===== src/rtl/popcount_pkg.sv =====
// Shared definitions for the ones-count ALU and its downstream frame statistics.
package popcount_pkg;

    // Width of the ALU ones-count output.
    localparam int unsigned SUM_W     = 4;
    // Width of the word the ALU counts ones over.
    localparam int unsigned WORD_W    = 12;
    // Working width of sat_add; accumulators of 1..31 bits are supported.
    localparam int unsigned MAX_ACC_W = 32;

    typedef enum logic [0:0] {
        ACCUM = 1'b0,
        HOLD  = 1'b1
    } state_t;

    // Unsigned add clamped to 2^w-1.
    // Bit MAX_ACC_W of the result flags that the true sum exceeded the limit.
    function automatic logic [MAX_ACC_W:0] sat_add(
        input logic [MAX_ACC_W-1:0] a,
        input logic [MAX_ACC_W-1:0] b,
        input int unsigned          w
    );
        logic [MAX_ACC_W:0]   sum_s;
        logic [MAX_ACC_W-1:0] lim_s;
        sum_s = {1'b0, a} + {1'b0, b};
        lim_s = MAX_ACC_W'(((MAX_ACC_W+1)'(1) << w) - (MAX_ACC_W+1)'(1));
        if (sum_s > {1'b0, lim_s}) begin
            sat_add = {1'b1, lim_s};
        end else begin
            sat_add = sum_s;
        end
    endfunction

endpackage


===== src/rtl/popcount_frame_accum.sv =====
// Groups the ALU ones-count stream into frames and reports total, max, min,
// sample count and a saturation flag per frame over a valid/ready handshake.
module popcount_frame_accum
    import popcount_pkg::*;
#(
    parameter int unsigned DATA_W    = SUM_W,
    parameter int unsigned FRAME_LEN = 8,
    parameter int unsigned ACC_W     = 8
) (
    input  logic              clk,
    input  logic              rst,
    input  logic              in_valid,
    output logic              in_ready,
    input  logic [DATA_W-1:0] in_sum,
    input  logic              flush,
    output logic              out_valid,
    input  logic              out_ready,
    output logic [ACC_W-1:0]  out_total,
    output logic [DATA_W-1:0] out_max,
    output logic [DATA_W-1:0] out_min,
    output logic [7:0]        out_count,
    output logic              out_sat
);

    state_t              state_r;
    logic                in_ready_r;
    logic                out_valid_r;
    logic [ACC_W-1:0]    acc_r;
    logic [7:0]          cnt_r;
    logic [DATA_W-1:0]   max_r;
    logic [DATA_W-1:0]   min_r;
    logic                sat_r;
    logic [ACC_W-1:0]    out_total_r;
    logic [DATA_W-1:0]   out_max_r;
    logic [DATA_W-1:0]   out_min_r;
    logic [7:0]          out_count_r;
    logic                out_sat_r;

    logic                accept_s;
    logic                close_s;
    logic [MAX_ACC_W:0]  add_s;
    logic [ACC_W-1:0]    acc_nxt_s;
    logic [7:0]          cnt_nxt_s;
    logic [DATA_W-1:0]   max_nxt_s;
    logic [DATA_W-1:0]   min_nxt_s;
    logic                sat_nxt_s;

    // Next running statistics including any sample accepted this edge, and the frame-close decision.
    always_comb begin
        accept_s  = 1'b0;
        close_s   = 1'b0;
        acc_nxt_s = acc_r;
        cnt_nxt_s = cnt_r;
        max_nxt_s = max_r;
        min_nxt_s = min_r;
        sat_nxt_s = sat_r;

        accept_s = in_valid && (state_r == ACCUM);
        add_s    = sat_add(MAX_ACC_W'(acc_r), MAX_ACC_W'(in_sum), ACC_W);

        if (accept_s) begin
            // Upper bits are zero after clamping; folding them in keeps the result safe if ever nonzero.
            acc_nxt_s = (|add_s[MAX_ACC_W-1:ACC_W]) ? {ACC_W{1'b1}} : add_s[ACC_W-1:0];
            sat_nxt_s = sat_r | add_s[MAX_ACC_W];
            cnt_nxt_s = cnt_r + 8'd1;
            max_nxt_s = (in_sum > max_r) ? in_sum : max_r;
            min_nxt_s = (in_sum < min_r) ? in_sum : min_r;
        end else begin
            acc_nxt_s = acc_r;
            sat_nxt_s = sat_r;
            cnt_nxt_s = cnt_r;
            max_nxt_s = max_r;
            min_nxt_s = min_r;
        end

        // A flush on an empty frame closes nothing.
        if (state_r == ACCUM) begin
            close_s = (accept_s && (cnt_nxt_s == 8'(FRAME_LEN))) ||
                      (flush && (cnt_nxt_s != 8'd0));
        end else begin
            close_s = 1'b0;
        end
    end

    // Frame FSM: accumulate in ACCUM, present the registered result in HOLD until taken.
    always_ff @(posedge clk or posedge rst) begin
        if (rst) begin
            state_r     <= ACCUM;
            in_ready_r  <= 1'b1;
            out_valid_r <= 1'b0;
            acc_r       <= {ACC_W{1'b0}};
            cnt_r       <= 8'd0;
            max_r       <= {DATA_W{1'b0}};
            min_r       <= {DATA_W{1'b1}};
            sat_r       <= 1'b0;
            out_total_r <= {ACC_W{1'b0}};
            out_max_r   <= {DATA_W{1'b0}};
            out_min_r   <= {DATA_W{1'b0}};
            out_count_r <= 8'd0;
            out_sat_r   <= 1'b0;
        end else begin
            case (state_r)
                ACCUM: begin
                    acc_r <= acc_nxt_s;
                    cnt_r <= cnt_nxt_s;
                    max_r <= max_nxt_s;
                    min_r <= min_nxt_s;
                    sat_r <= sat_nxt_s;
                    if (close_s) begin
                        out_total_r <= acc_nxt_s;
                        out_max_r   <= max_nxt_s;
                        out_min_r   <= min_nxt_s;
                        out_count_r <= cnt_nxt_s;
                        out_sat_r   <= sat_nxt_s;
                        out_valid_r <= 1'b1;
                        in_ready_r  <= 1'b0;
                        state_r     <= HOLD;
                    end else begin
                        in_ready_r  <= 1'b1;
                    end
                end
                HOLD: begin
                    // Result data stays on out_* after the handshake; only valid drops.
                    if (out_ready) begin
                        out_valid_r <= 1'b0;
                        in_ready_r  <= 1'b1;
                        state_r     <= ACCUM;
                        acc_r       <= {ACC_W{1'b0}};
                        cnt_r       <= 8'd0;
                        max_r       <= {DATA_W{1'b0}};
                        min_r       <= {DATA_W{1'b1}};
                        sat_r       <= 1'b0;
                    end else begin
                        in_ready_r  <= 1'b0;
                    end
                end
                default: begin
                    state_r     <= ACCUM;
                    in_ready_r  <= 1'b1;
                    out_valid_r <= 1'b0;
                    acc_r       <= {ACC_W{1'b0}};
                    cnt_r       <= 8'd0;
                    max_r       <= {DATA_W{1'b0}};
                    min_r       <= {DATA_W{1'b1}};
                    sat_r       <= 1'b0;
                end
            endcase
        end
    end

    assign in_ready  = in_ready_r;
    assign out_valid = out_valid_r;
    assign out_total = out_total_r;
    assign out_max   = out_max_r;
    assign out_min   = out_min_r;
    assign out_count = out_count_r;
    assign out_sat   = out_sat_r;

endmodule


===== config.mk =====
export PLATFORM = asap7
export DESIGN_NAME = popcount_frame_accum
export DESIGN_NICKNAME = d
export VERILOG_FILES = /design/src/rtl/popcount_pkg.sv /design/src/rtl/popcount_frame_accum.sv
export SDC_FILE = /design/constraint.sdc
export NUM_CORES = 1
export LEC_CHECK = 0
export BUFFER_PORTS_ARGS = -buffer_cell BUFx3_ASAP7_75t_R
export CAP_MARGIN = 10
export CORE_AREA = 2 2 11.1 13.6
export CORNER = BC
export CTS_BUF_LIST = BUFx4_ASAP7_75t_R BUFx8_ASAP7_75t_R
export CTS_CLUSTER_SIZE = 10
export DETAILED_ROUTE_END_ITERATION = 8
export DIE_AREA = 0 0 13.1 15.6
export HOLD_SLACK_MARGIN = 5.0
export PLACE_DENSITY = 0.68
export SETUP_SLACK_MARGIN = 2.0
export SYNTH_ARGS = -nofsm -noshare
export SYNTH_HDL_FRONTEND = slang
export SYNTH_SLANG_ARGS = --single-unit
export TNS_END_PERCENT = 10

===== constraint.sdc =====
# times in ps, capacitances in fF
create_clock -name clk -period 310 [get_ports clk]
set_clock_uncertainty 20 [all_clocks]
set_input_delay 15.5 -clock clk [delete_from_list [all_inputs] [get_ports clk]]
set_output_delay 15.5 -clock clk [all_outputs]
set_load 0.5 [all_outputs]

# == Yosys cells after proc, flatten, opt, wreduce, memory -nomap -nowiden ==
# Index checks and enable logic that the tools add are counted.
# totals
ff_bits,53
input_bits,9
# classes
add_sub_neg,2
magnitude_cmp,3
n_eq_ne,3
muxes,27
n_bitwise,2
n_reduce_logical,8
# op_table
cell,n
$mux W33,1
$mux W8,4
$pmux W8 S2,2
$mux W4,6
$reduce_or A24 Y1,1
$pmux W4 S2,2
$add A8 B4 Y9,1
$gt A9 B8 Y1 const B,1
$add A8 B1 Y8 const B,1
$eq A8 B4 Y1 const B,1
$mux W1,8
$pmux W1 S2,4
$reduce_bool A8 Y1,1
$gt A4 B4 Y1,1
$lt A4 B4 Y1,1
$ne A2 B2 Y1 const B,2
$reduce_and A2 Y1,2
$logic_and A1 B1 Y1,3
$logic_or A1 B1 Y1,1
$not A1 Y1,1
$or A1 B1 Y1,1

# == Longest topological paths before layout ==
# Gate-level depths: netlist of the first run.
# logic_depth
word_depth,9
ltp_mapped,12
mapped_depth_nobuf,11

# == Least setup slack after synthesis of the first run ==
# Ideal clock, no wire load.
# synth_timing
path_type,register to register
start,register acc_r[0]
end,"register out_total_r[3], in the netlist out_total[3]"
arrival_ps,218.3
required_ps,275.3
path_slack_ps,57.0
stages_incl_launch_ff,11
n_path_buf,0
synth_period_minus_slack_ps,253.0
cell_sequence,DFFASRHQNx1 -> OR2x2 -> FAx1 -> INVx1 -> FAx1 -> XOR2x2 -> AND2x2 -> XNOR2x2 -> AO21x1 -> AO21x1 -> OA21x2
# synth_between
elab_chain_cells,6
# synth_lines
element,line,source
start: declaration,popcount_frame_accum.sv:28,logic [ACC_W-1:0] acc_r;
start signal: assignment,popcount_frame_accum.sv:91,acc_r <= {ACC_W{1'b0}};
start signal: assignment,popcount_frame_accum.sv:104,acc_r <= acc_nxt_s;
start signal: assignment,popcount_frame_accum.sv:128,acc_r <= {ACC_W{1'b0}};
$add A8 B4 Y9 (*),popcount_pkg.sv:25,"sum_s = {1'b0, a} + {1'b0, b};"
$gt A9 B8 Y1,popcount_pkg.sv:27,"if (sum_s > {1'b0, lim_s}) begin"
$mux W33 (*),popcount_pkg.sv:27,
$reduce_or A24 Y1,popcount_frame_accum.sv:63,acc_nxt_s = (|add_s[MAX_ACC_W-1:ACC_W]) ? {ACC_W{1'b1}} : add_s[ACC_W-1:0];
$mux W8 (*),popcount_frame_accum.sv:63,
$mux W8 (*),popcount_frame_accum.sv:61,if (accept_s) begin
end signal: assignment,popcount_frame_accum.sv:96,out_total_r <= {ACC_W{1'b0}};
end signal: assignment,popcount_frame_accum.sv:110,out_total_r <= acc_nxt_s;
end: declaration,popcount_frame_accum.sv:33,logic [ACC_W-1:0] out_total_r;
# Mark *: on every way between the ends. The rest lies on a longest branch, timed or not.
# A chain may end at the register's enable or synchronous reset.

# == Worst setup path after layout of the first run ==
# layout_timing
start,register state_r
end,"register out_total_r[0], in the netlist out_total[0]"
# layout_between
elab_chain_cells,8
# layout_lines
element,line,source
start: declaration,popcount_frame_accum.sv:25,state_t state_r;
start signal: assignment,popcount_frame_accum.sv:88,state_r <= ACCUM;
start signal: assignment,popcount_frame_accum.sv:117,state_r <= HOLD;
start signal: assignment,popcount_frame_accum.sv:127,state_r <= ACCUM;
$not A1 Y1 (no source line),n/a,
$logic_and A1 B1 Y1,popcount_frame_accum.sv:58,accept_s = in_valid && (state_r == ACCUM);
$mux W8,popcount_frame_accum.sv:61,
$eq A8 B4 Y1 / $reduce_bool A8 Y1 (equally long branches),"popcount_frame_accum.sv:78, popcount_frame_accum.sv:79",
"$logic_and A1 B1 Y1, on equally long branches","popcount_frame_accum.sv:78, popcount_frame_accum.sv:79",
$logic_or A1 B1 Y1,popcount_frame_accum.sv:78,close_s = (accept_s && (cnt_nxt_s == 8'(FRAME_LEN))) ||
$mux W1,popcount_frame_accum.sv:77,if (state_r == ACCUM) begin
$reduce_and A2 Y1 (no source line),n/a,
# Several ways; a longest one is shown, not always the timed one.

==> flow_metrics.env, run 1 <==
export IMPL_synthCells=314
export IMPL_clk_path_buf_depth=2
export IMPL_cts_htree_levels=2
export IMPL_fin_setup_tns_ps=0
export IMPL_final_max_slew_viol_count=0
export IMPL_num_antenna_cells=0
export IMPL_synth_xor_area_share_pct=3.523
export IMPL_rsz0062_at_grt="false"
export IMPL_synth_yosys_seq_area_share_pct=44.14
export IMPL_place_gp_congestion=0.5802
export IMPL_finalPower_uw=1287
export IMPL_ff2ff_path_depth=7
export IMPL_max_freq_mhz=3560
export IMPL_cts_tree="built"
export IMPL_drive_gt1_share_pct=31.21
export IMPL_postPlaceCellArea_um2=51.95
export IMPL_cap_violations=0
export IMPL_cts_setup_buffers=0
export IMPL_startpoint_type="register"
export IMPL_p_seq_share_pct=36.2
export IMPL_p_leak_uw=0.02665
export IMPL_synth_compound_area_share_pct=26.07
export IMPL_crit_fanout=21
export IMPL_finalHoldViolCount=0
export IMPL_pwr_share_clk_pct=11.2
export IMPL_numClockSinks=53
export IMPL_ant_nets=0
export IMPL_critical_path_class="register to register"
export IMPL_final_cell_area_um2=54.85
export IMPL_nFillCells=551
export IMPL_fin_cells=507
export IMPL_status="finished, final reports clean"
export IMPL_p_sw_share_pct=39.07
export IMPL_hpwl_um=676.8
export IMPL_final_setup_viol_count=0
export IMPL_drt_wl_total_um=942
export IMPL_cts_made_buffers=5
export IMPL_areaGrowthSynthToFinish_pct=20.50
export IMPL_wl_m2_um=331
export IMPL_insertion_delay_ps=45
export IMPL_dr_wl_m4_um=93
export IMPL_ys_flop_type="DFFASRHQNx1"
export IMPL_ir_worst_vdd_mv=6.001
export IMPL_dr_pass1_iters=3
export IMPL_cpPeakStageDelay_ps=65
export IMPL_relSlewSlack_pct=78.87
export IMPL_place_inst=471
export IMPL_crit_required_ps=321
export IMPL_p_int_uw=784.2
export IMPL_crit_chain="NAND2x1 > OR5x1 > OAI21x1 > AO21x1 > NAND2x2 > BUFx6f > OA21x2"
export IMPL_vias=3216
export IMPL_ioPinCount=36
export IMPL_cp_arrival_ps=292
export IMPL_path_buf_inv=1
export IMPL_synth_comb_area_leader="compound AO/OA/AOI/OAI gates"
export IMPL_grt_pass1_vias=3006
export IMPL_port_buffers=35
export IMPL_synth_area_um2=45.52
export IMPL_die_x_um=13.10
export IMPL_layout_common_cells="DFFASRHQNx1, TIEHIx1, BUFx3"
export IMPL_synth_async_reset_ratio_pct=100.0
export IMPL_fin_crit_ps=280.9
export IMPL_cts_root_buffer="BUFx4"
export IMPL_grt_overflow=0
export IMPL_worstHoldPathCells=5
export IMPL_drc_errors=0
export IMPL_combinationalPowerShare_pct=52.6
export IMPL_worst_pin_slew_ps=67.63
export IMPL_hold_class="primary input to register"
export IMPL_grt_max_degree=42
export IMPL_coreArea_um2=102.3
export IMPL_via_per_inst=6.343
export IMPL_wl_per_cell_um=1.858
export IMPL_ys_ff_latch=53
export IMPL_synth_simple_area_share_pct=15.98
export IMPL_syn_area_per_cell_um2=0.1450
export IMPL_min_from="in_sum[3]"
export IMPL_cts_resized_gates=0
export IMPL_grt_pass1_wl_um=1524
export IMPL_track_usage_pct=5.697
export IMPL_cp_top_family="simple AND/OR/NAND/NOR gates"
export IMPL_r2r_start="state_r"
export IMPL_clkTransAtPathRegs_ps=22
export IMPL_cp_end_kind="register"
export IMPL_r2r_end="out_total[0]"
export IMPL_synthAdderAreaFrac_pct=1.185
export IMPL_dieArea_um2=204.4
export IMPL_finalHoldWorstSlack_ps=7.561
export IMPL_synth_warning_count=1
export IMPL_crit_slowest_cell="DFFASRHQNx1"
export IMPL_drtIter0Drc=97
export IMPL_post_synth_num_cell_types=36
export IMPL_rows=42
export IMPL_period_share_pct=90.62
export IMPL_power_density_mw_per_mm2=23460
export IMPL_die_h_um=15.60
export IMPL_hold_end="max_r[2]"
export IMPL_wl_m3_um=499
export IMPL_p_switching_uw=502.8
export IMPL_r2r_slack_ps=29
export IMPL_fin_nets=433
export IMPL_initial_core_util_pct=44.51
-- cell usage after synthesis, types with 2 or more instances --
cell type | count | area, µm²
AOI21x1 | 16 | 1.866
AND2x2 | 7 | 0.6124
BUFx3 | 2 | 0.1750
BUFx2 | 17 | 1.239
NAND3x1 | 2 | 0.3208
AND3x1 | 19 | 1.662
AO22x1 | 3 | 0.3937
OR4x1 | 2 | 0.2041
BUFx12f | 2 | 0.5249
OA221x2 | 2 | 0.4666
BUFx6f | 2 | 0.2916
OA21x2 | 15 | 1.531
AOI22x1 | 2 | 0.2916
OAI21x1 | 27 | 3.149
XNOR2x2 | 7 | 1.123
DFFASRHQNx1 | 53 | 20.09
XOR2x2 | 3 | 0.4811
AO221x1 | 3 | 0.4374
AO21x1 | 22 | 1.925
OA211x2 | 7 | 0.8165
OR2x2 | 6 | 0.5249
NOR2x1 | 9 | 0.7873
FAx1 | 2 | 0.4082
INVx1 | 40 | 1.750
OR3x1 | 18 | 1.575
NAND2x1 | 14 | 1.225
OAI22x1 | 3 | 0.4374
-- worst reg2reg max path: stages, from the launching register on --
cell and delay (ps):
DFFASRHQNx1 65, NAND2x1 39, OR5x1 31, OAI21x1 14
AO21x1 24, NAND2x2 23, BUFx6f 29, OA21x2 24
-- sequential cells by signal, indices dropped and copies added, names as in the netlist --
name       cells
in_ready       1
out_valid      1
min_r          4
out_total      8
out_max        4
max_r          4
out_sat        1
out_min        4
cnt_r          8
out_count      8
acc_r          8
state_r        1
sat_r          1
-- routing by layer --
metal / global-route usage (%) / vias to the layer above / share of wire, %
M7: 0 / - / 0
M6: 0 / 0 / 0
M4: 1.682 / 22 / 9.9
M5: 1.172 / 0 / 1.8
M2: 12.27 / 1795 / 35
M1: - / 1215 / -
M3: 12.36 / 184 / 53
-- layout make-up --
class	instances	area (µm²)	area share [%]
flip-flops and latches	53	20.09	36.63
tie cells	53	2.318	4.226
repair buffers	73	6.094	11.11
clock buffers	7	0.7873	1.435
inverters	40	1.750	3.190
clock inverters	1	0.07290	0.1329
multi-input cells	196	21.29	38.81
well taps	84	2.449	4.466
-- kinds of logic after synthesis --
kind of cell / Yosys count
AOI/OAI and AO/OA: 103
xor gates and xnor gates: 10
adders and majority gates: 3
buffers and inverters: 64
DFF: 53
other: 1
and+or+nand+nor: 80
-- power by group through the flow --
stage,Clock [µW],Sequential (µW),Combinational [µW]
2_1_floorplan,0,456,556
3_3_place_gp,0,473,655
5_1_grt,154,473,710
6_report,144,466,677
3_5_place_dp,0,474,658
4_1_cts,147,466,681
-- how the worst max path moves through the flow --
stage | start | to | slack, ps | cells after the start
floorplan | acc_r[0] | out_total[3] | 57 | 10
global placement | state_r | out_total[5] | 38 | 7
detailed placement | state_r | out_valid | 35 | 7
CTS | state_r | out_total[0] | 31 | 7
global route | state_r | out_total[0] | 22 | 7
finish | state_r | out_total[0] | 29 | 7
-- through the flow --
| stage | setup WS (ps) | util, % |
|---|---|---|
| 2_1_floorplan | 56.99 | - |
| 3_3_place_gp | 37.65 | 50.80 |
| 3_5_place_dp | 34.73 | 50.80 |
| 4_1_cts | 31.13 | 53.64 |
| 5_1_grt | 21.59 | 53.64 |
| 6_report | 29.08 | 53.64 |
-- repair_timing --
action | in CTS | in global routing
endpoints found under the setup margin | 0 | 0
hold buffers | 28 | 0
endpoints found under the hold margin | 51 | 0
Note: power is estimated with default switching activity, not from simulation.
==> run 2: changes to the inputs <==
clock period = 355 ps   (was 310 ps; I/O delays follow)
==> flow_metrics.env, run 2 (same netlist as run 1, synthesis figures left out) <==
export IMPL_hpwl_um=666.8
export IMPL_regArea_um2=20.09
export IMPL_insertion_delay_ps=45
export IMPL_layout_common_cells="DFFASRHQNx1, TIEHIx1, BUFx3"
export IMPL_final_util_pct=53.11
export IMPL_crit_required_ps=369
export IMPL_postPlaceCellArea_um2=51.48
export IMPL_rows=42
export IMPL_vias=3233
export IMPL_cp_end_kind="register"
export IMPL_dr_pass1_iters=4
export IMPL_numClockSinks=53
export IMPL_clk_path_buf_depth=2
export IMPL_num_antenna_cells=0
export IMPL_drt_wl_total_um=949
export IMPL_fin_crit_ps=341.9
export IMPL_finalHoldViolCount=0
export IMPL_initial_core_util_pct=44.51
export IMPL_relSlewSlack_pct=60.66
export IMPL_hold_buffers=27
export IMPL_crit_chain="NAND2x1 > OR5x1 > OAI21x1 > AO21x1 > NAND2x2 > OR2x2"
export IMPL_grt_pass1_wl_um=1537
export IMPL_cts_setup_buffers=0
export IMPL_final_setup_viol_count=0
export IMPL_power_density_mw_per_mm2=20380
export IMPL_wl_per_cell_um=1.890
export IMPL_period_share_pct=96.32
export IMPL_cts_root_buffer="BUFx4"
export IMPL_crit_fanout=28
export IMPL_track_usage_pct=5.755
export IMPL_hold_class="primary input to register"
export IMPL_setup_slack_ps=13.08
export IMPL_cts_resized_gates=0
export IMPL_cts_htree_levels=2
export IMPL_coreArea_um2=102.3
export IMPL_die_h_um=15.60
export IMPL_cts_made_buffers=5
export IMPL_grt_pass1_vias=2996
export IMPL_fin_setup_tns_ps=0
export IMPL_port_buffers=35
export IMPL_place_gp_congestion=0.5536
export IMPL_startpoint_type="register"
export IMPL_crit_slowest_cell="DFFASRHQNx1"
export IMPL_areaGrowthSynthToFinish_pct=19.31
export IMPL_multiInputGateArea_um2=21.29
export IMPL_critical_path_class="register to register"
export IMPL_clkTransAtPathRegs_ps=22
export IMPL_nFillCells=550
export IMPL_rsz0062_at_grt="false"
export IMPL_final_cell_area_um2=54.31
export IMPL_post_place_ws_ps=21.34
export IMPL_drc_errors=0
export IMPL_fin_nets=428
export IMPL_cts_tree="built"
export IMPL_drtIter0Drc=127
export IMPL_cp_top_family="simple AND/OR/NAND/NOR gates"
export IMPL_grt_overflow=0
export IMPL_p_leak_uw=0.02613
export IMPL_dieArea_um2=204.4
export IMPL_path_buf_inv=0
export IMPL_die_x_um=13.10
export IMPL_cpPeakStageDelay_ps=71
export IMPL_max_freq_mhz=2925
export IMPL_via_per_inst=6.440
export IMPL_worst_pin_slew_ps=125.9
export IMPL_status="finished, final reports clean"
export IMPL_final_max_slew_viol_count=0
export IMPL_grt_max_degree=29
export IMPL_ant_nets=0
export IMPL_drive_gt1_share_pct=30.38
export IMPL_cap_violations=0
export IMPL_ir_worst_vdd_mv=4.673
export IMPL_cp_arrival_ps=356
export IMPL_ioPinCount=36
run 2: through the flow:
| stage | total power, µW | cells | hold slack (ps) |
|---|---|---|---|
| global route | 1150 | 502 | 8.235 |
| CTS | 1113 | 502 | 7.316 |
| finish | 1107 | 502 | 8.938 |
| detailed placement | 973.9 | 467 | 18.26 |
| global placement | 969.7 | 467 | 17.86 |
| floorplan | 883.5 | 366 | 4.860 |
run 2: path summary, 6_finish.rpt:
| path | startpoint | to | slack [ps] | depth (start not counted) |
|---|---|---|---|---|
| worst max-delay path | state_r | state_r | 13 | 6 |
| worst min register to register | out_count[5] | out_count[5] | 18 | 1 |
| min in group asynchronous | rst | in_ready | 15 | 7 |
| worst max register to register | state_r | state_r | 13 | 6 |
| max in group asynchronous | rst | min_r[2] | 234 | 8 |
| worst min-delay path | in_sum[3] | max_r[2] | 9 | 5 |
run 2: report_power, final:
part	switching (µW)	internal (µW)
combinational	271	288
clock	72.1	54.9
sequential	91.6	329
total	435	672
run 2: layer usage:
layer | wire length (µm) | global-route usage (%) | vias up
M7 | 0 | 0 | -
M6 | 0 | 0 | 0
M5 | 20 | 1.328 | 0
M4 | 93 | 1.623 | 24
M3 | 494 | 11.94 | 180
M2 | 341 | 13.01 | 1824
M1 | - | - | 1205
run 2: final cells by class:
class	instances	area share, %
clock buffer	7	1.450
clock inverter	1	0.1342
inverter	40	3.221
multi-input combinational	196	39.19
sequential	53	36.99
tap	84	4.510
tie	53	4.268
timing repair buffer	68	10.23
run 2: tightest hold or removal path, stage by stage:
cell     delay (ps)
BUFx2            11
BUFx3            16
OA21x2           22
OAI21x1          13
OAI21x1           7
==> run 3: changes to the inputs <==
ABC_AREA = 1   (was default)
CORE_AREA = 2 2 11.6 14.2   (was 2 2 11.1 13.6)
DIE_AREA = 0 0 13.6 16.2   (was 0 0 13.1 15.6)
PLACE_DENSITY = 0.67   (was 0.68)
==> flow_metrics.env, run 3 <==
export IMPL_num_antenna_cells=0
export IMPL_final_common_cell="INVx1"
export IMPL_fin_crit_ps=301.8
export IMPL_max_freq_mhz=3313
export IMPL_track_usage_pct=5.132
export IMPL_ir_worst_vdd_mv=5.669
export IMPL_clk_path_buf_depth=2
export IMPL_post_synth_num_cell_types=33
export IMPL_synthTopCellsByCount="INVx1, DFFASRHQNx1, NAND2x1"
export IMPL_dr_pass1_iters=4
export IMPL_synth_top_cells_by_area="DFFASRHQNx1, NAND3x1, NAND2x1, OAI21x1, INVx1"
export IMPL_layout_common_cells="INVx1, DFFASRHQNx1, TIEHIx1"
export IMPL_drt_wl_total_um=911
export IMPL_fin_nets=469
export IMPL_nFillCells=594
export IMPL_relSlewSlack_pct=58.78
export IMPL_critical_path_class="register to register"
export IMPL_drive_gt1_share_pct=19.61
export IMPL_areaGrowthSynthToFinish_pct=16.88
export IMPL_rsz0062_at_grt="false"
export IMPL_fin_setup_tns_ps=0
export IMPL_path_buf_inv=2
export IMPL_cp_top_family="simple AND/OR/NAND/NOR gates"
export IMPL_synthCells=360
export IMPL_grt_pass1_vias=3169
export IMPL_synth_most_common_cell="INVx1"
export IMPL_synth_yosys_seq_area_share_pct=39.84
export IMPL_p_leak_uw=0.02755
export IMPL_grt_overflow=0
export IMPL_clkTransAtPathRegs_ps=22
export IMPL_hold_class="primary input to register"
export IMPL_ys_ff_latch=53
export IMPL_die_x_um=13.60
export IMPL_status="finished, final reports clean"
export IMPL_finalHoldWorstSlack_ps=6.176
export IMPL_drtIter0Drc=74
export IMPL_dieArea_um2=220.3
export IMPL_crit_fanout=26
export IMPL_yosys_area_top_type="DFFASRHQNx1"
export IMPL_wl_m2_um=325
export IMPL_synth_area_um2=50.43
export IMPL_postPlaceCellArea_um2=57.07
export IMPL_cts_tree="built"
export IMPL_numClockSinks=53
export IMPL_cts_htree_levels=2
export IMPL_ant_nets=0
export IMPL_cp_end_kind="register"
export IMPL_vias=3311
export IMPL_ioPinCount=36
export IMPL_cap_violations=0
export IMPL_cp_arrival_ps=313
export IMPL_synth_top_cell_area_share_pct=39.84
export IMPL_worst_pin_slew_ps=131.9
export IMPL_ys_flop_type="DFFASRHQNx1"
export IMPL_dr_wl_m4_um=49
export IMPL_initial_core_util_pct=44.67
export IMPL_cts_made_buffers=5
export IMPL_drc_errors=0
export IMPL_final_setup_viol_count=0
export IMPL_synthAdderAreaFrac_pct=1.330
export IMPL_crit_slowest_cell="DFFASRHQNx1"
export IMPL_finalHoldViolCount=0
export IMPL_period_share_pct=85.02
export IMPL_wl_per_cell_um=1.665
export IMPL_place_gp_congestion=0.5596
export IMPL_synth_warning_count=1
export IMPL_power_density_mw_per_mm2=16700
export IMPL_wl_m3_um=513
export IMPL_cpPeakStageDelay_ps=66
export IMPL_via_per_inst=6.053
export IMPL_hpwl_um=667.7
export IMPL_syn_area_per_cell_um2=0.1401
export IMPL_final_cell_area_um2=58.95
export IMPL_synth_simple_area_share_pct=25.04
export IMPL_crit_chain="NOR2x1 > NAND2x1 > NOR2x1 > AOI21x1 > INVx1 > AOI21x1 > NAND3x1 > OAI21x1 > BUFx6f > NAND3x1 > NAND2x1"
export IMPL_synth_async_reset_ratio_pct=100.0
export IMPL_coreArea_um2=112.9
export IMPL_final_max_slew_viol_count=0
export IMPL_synth_compound_area_share_pct=20.82
export IMPL_regArea_um2=20.09
export IMPL_multiInputGateArea_um2=25.09
export IMPL_synth_comb_area_leader="simple AND/OR/NAND/NOR gates"
export IMPL_grt_max_degree=54
export IMPL_cts_root_buffer="BUFx4"
export IMPL_grt_pass1_wl_um=1491
export IMPL_cts_resized_gates=0
export IMPL_crit_required_ps=366
export IMPL_rows=44
export IMPL_die_h_um=16.20
export IMPL_insertion_delay_ps=44
export IMPL_startpoint_type="register"
export IMPL_port_buffers=35
export IMPL_synth_xor_area_share_pct=2.573
run 3: cell types whose count changed after synthesis, moves of 16 or more:
| cell | delta |
|---|---|
| OR3x1 | -18 |
| NAND3x1 | +28 |
| AND3x1 | -18 |
| AO22x1 | +16 |
| NAND2x1 | +38 |
| INVx1 | +32 |
run 3: where the power goes:
part	total [µW]	switching [µW]	leakage (µW)	internal (µW)
Combinational	568	350	0.0214	218
Clock	113	74.3	0.000511	38.2
Sequential	304	41.8	0.00567	262
Total	984	466	0.0275	518
run 3: repair_timing:
item / CTS / global route
setup buffers: 0 / 0
endpoints found under the hold margin: 89 / 1
hold buffers: 15 / 1
run 3: cells by family after synthesis:
kind of cell | after synthesis
AO/OA/AOI/OAI | 90
XOR/XNOR | 8
adder cells (fa/ha/maj) | 4
buffers and inverters | 91
flip-flops | 53
other | 1
AND/OR/NAND/NOR | 113
run 3: path summary, 6_finish.rpt:
kind                                start           end  slack, ps  depth (start not counted)
max in group asynchronous             rst      in_ready        250                          7
worst min-delay path            out_ready     out_valid          6                          7
worst max register to register   cnt_r[1]  out_total[0]         53                         11
min in group asynchronous             rst  out_count[0]         15                          7
worst min register to register  out_valid     out_valid         20                          1
worst max-delay path             cnt_r[1]  out_total[0]         53                         11
run 3: stage by stage:
stage	utilization [%]	setup slack (ps)	power, µW	instances
after floorplan	-	76.24	819.0	412
after global placement	50.54	62.17	876.9	523
after detailed placement	50.54	59.88	881.1	523
after CTS	52.14	58.23	995.6	546
after global routing	52.21	42.05	1029	547
final	52.21	53.18	984.2	547
run 3: final cells by class:
class	count	area share, %
Timing Repair Buffer	56	8.311
Clock inverter	3	0.3463
Tap cell	88	4.353
Inverter	74	5.540
Clock buffer	5	0.8657
Sequential cell	53	34.08
Tie cell	53	3.933
Multi-Input combinational cell	215	42.57
run 3: layer usage:
metal	GRT usage [%]	share of wire, %
M7	0	0
M5	1.254	2.6
M2	10.34	36
M6	0	0
M4	1.275	5.4
M3	11.70	56
run 3: worst reg2reg max path, stage delays in order, from the launching register on:
cell and delay, ps:
DFFASRHQNx1 66, NOR2x1 26, NAND2x1 14, NOR2x1 25, AOI21x1 24, INVx1 14
AOI21x1 16, NAND3x1 12, OAI21x1 8, BUFx6f 28, NAND3x1 25, NAND2x1 11
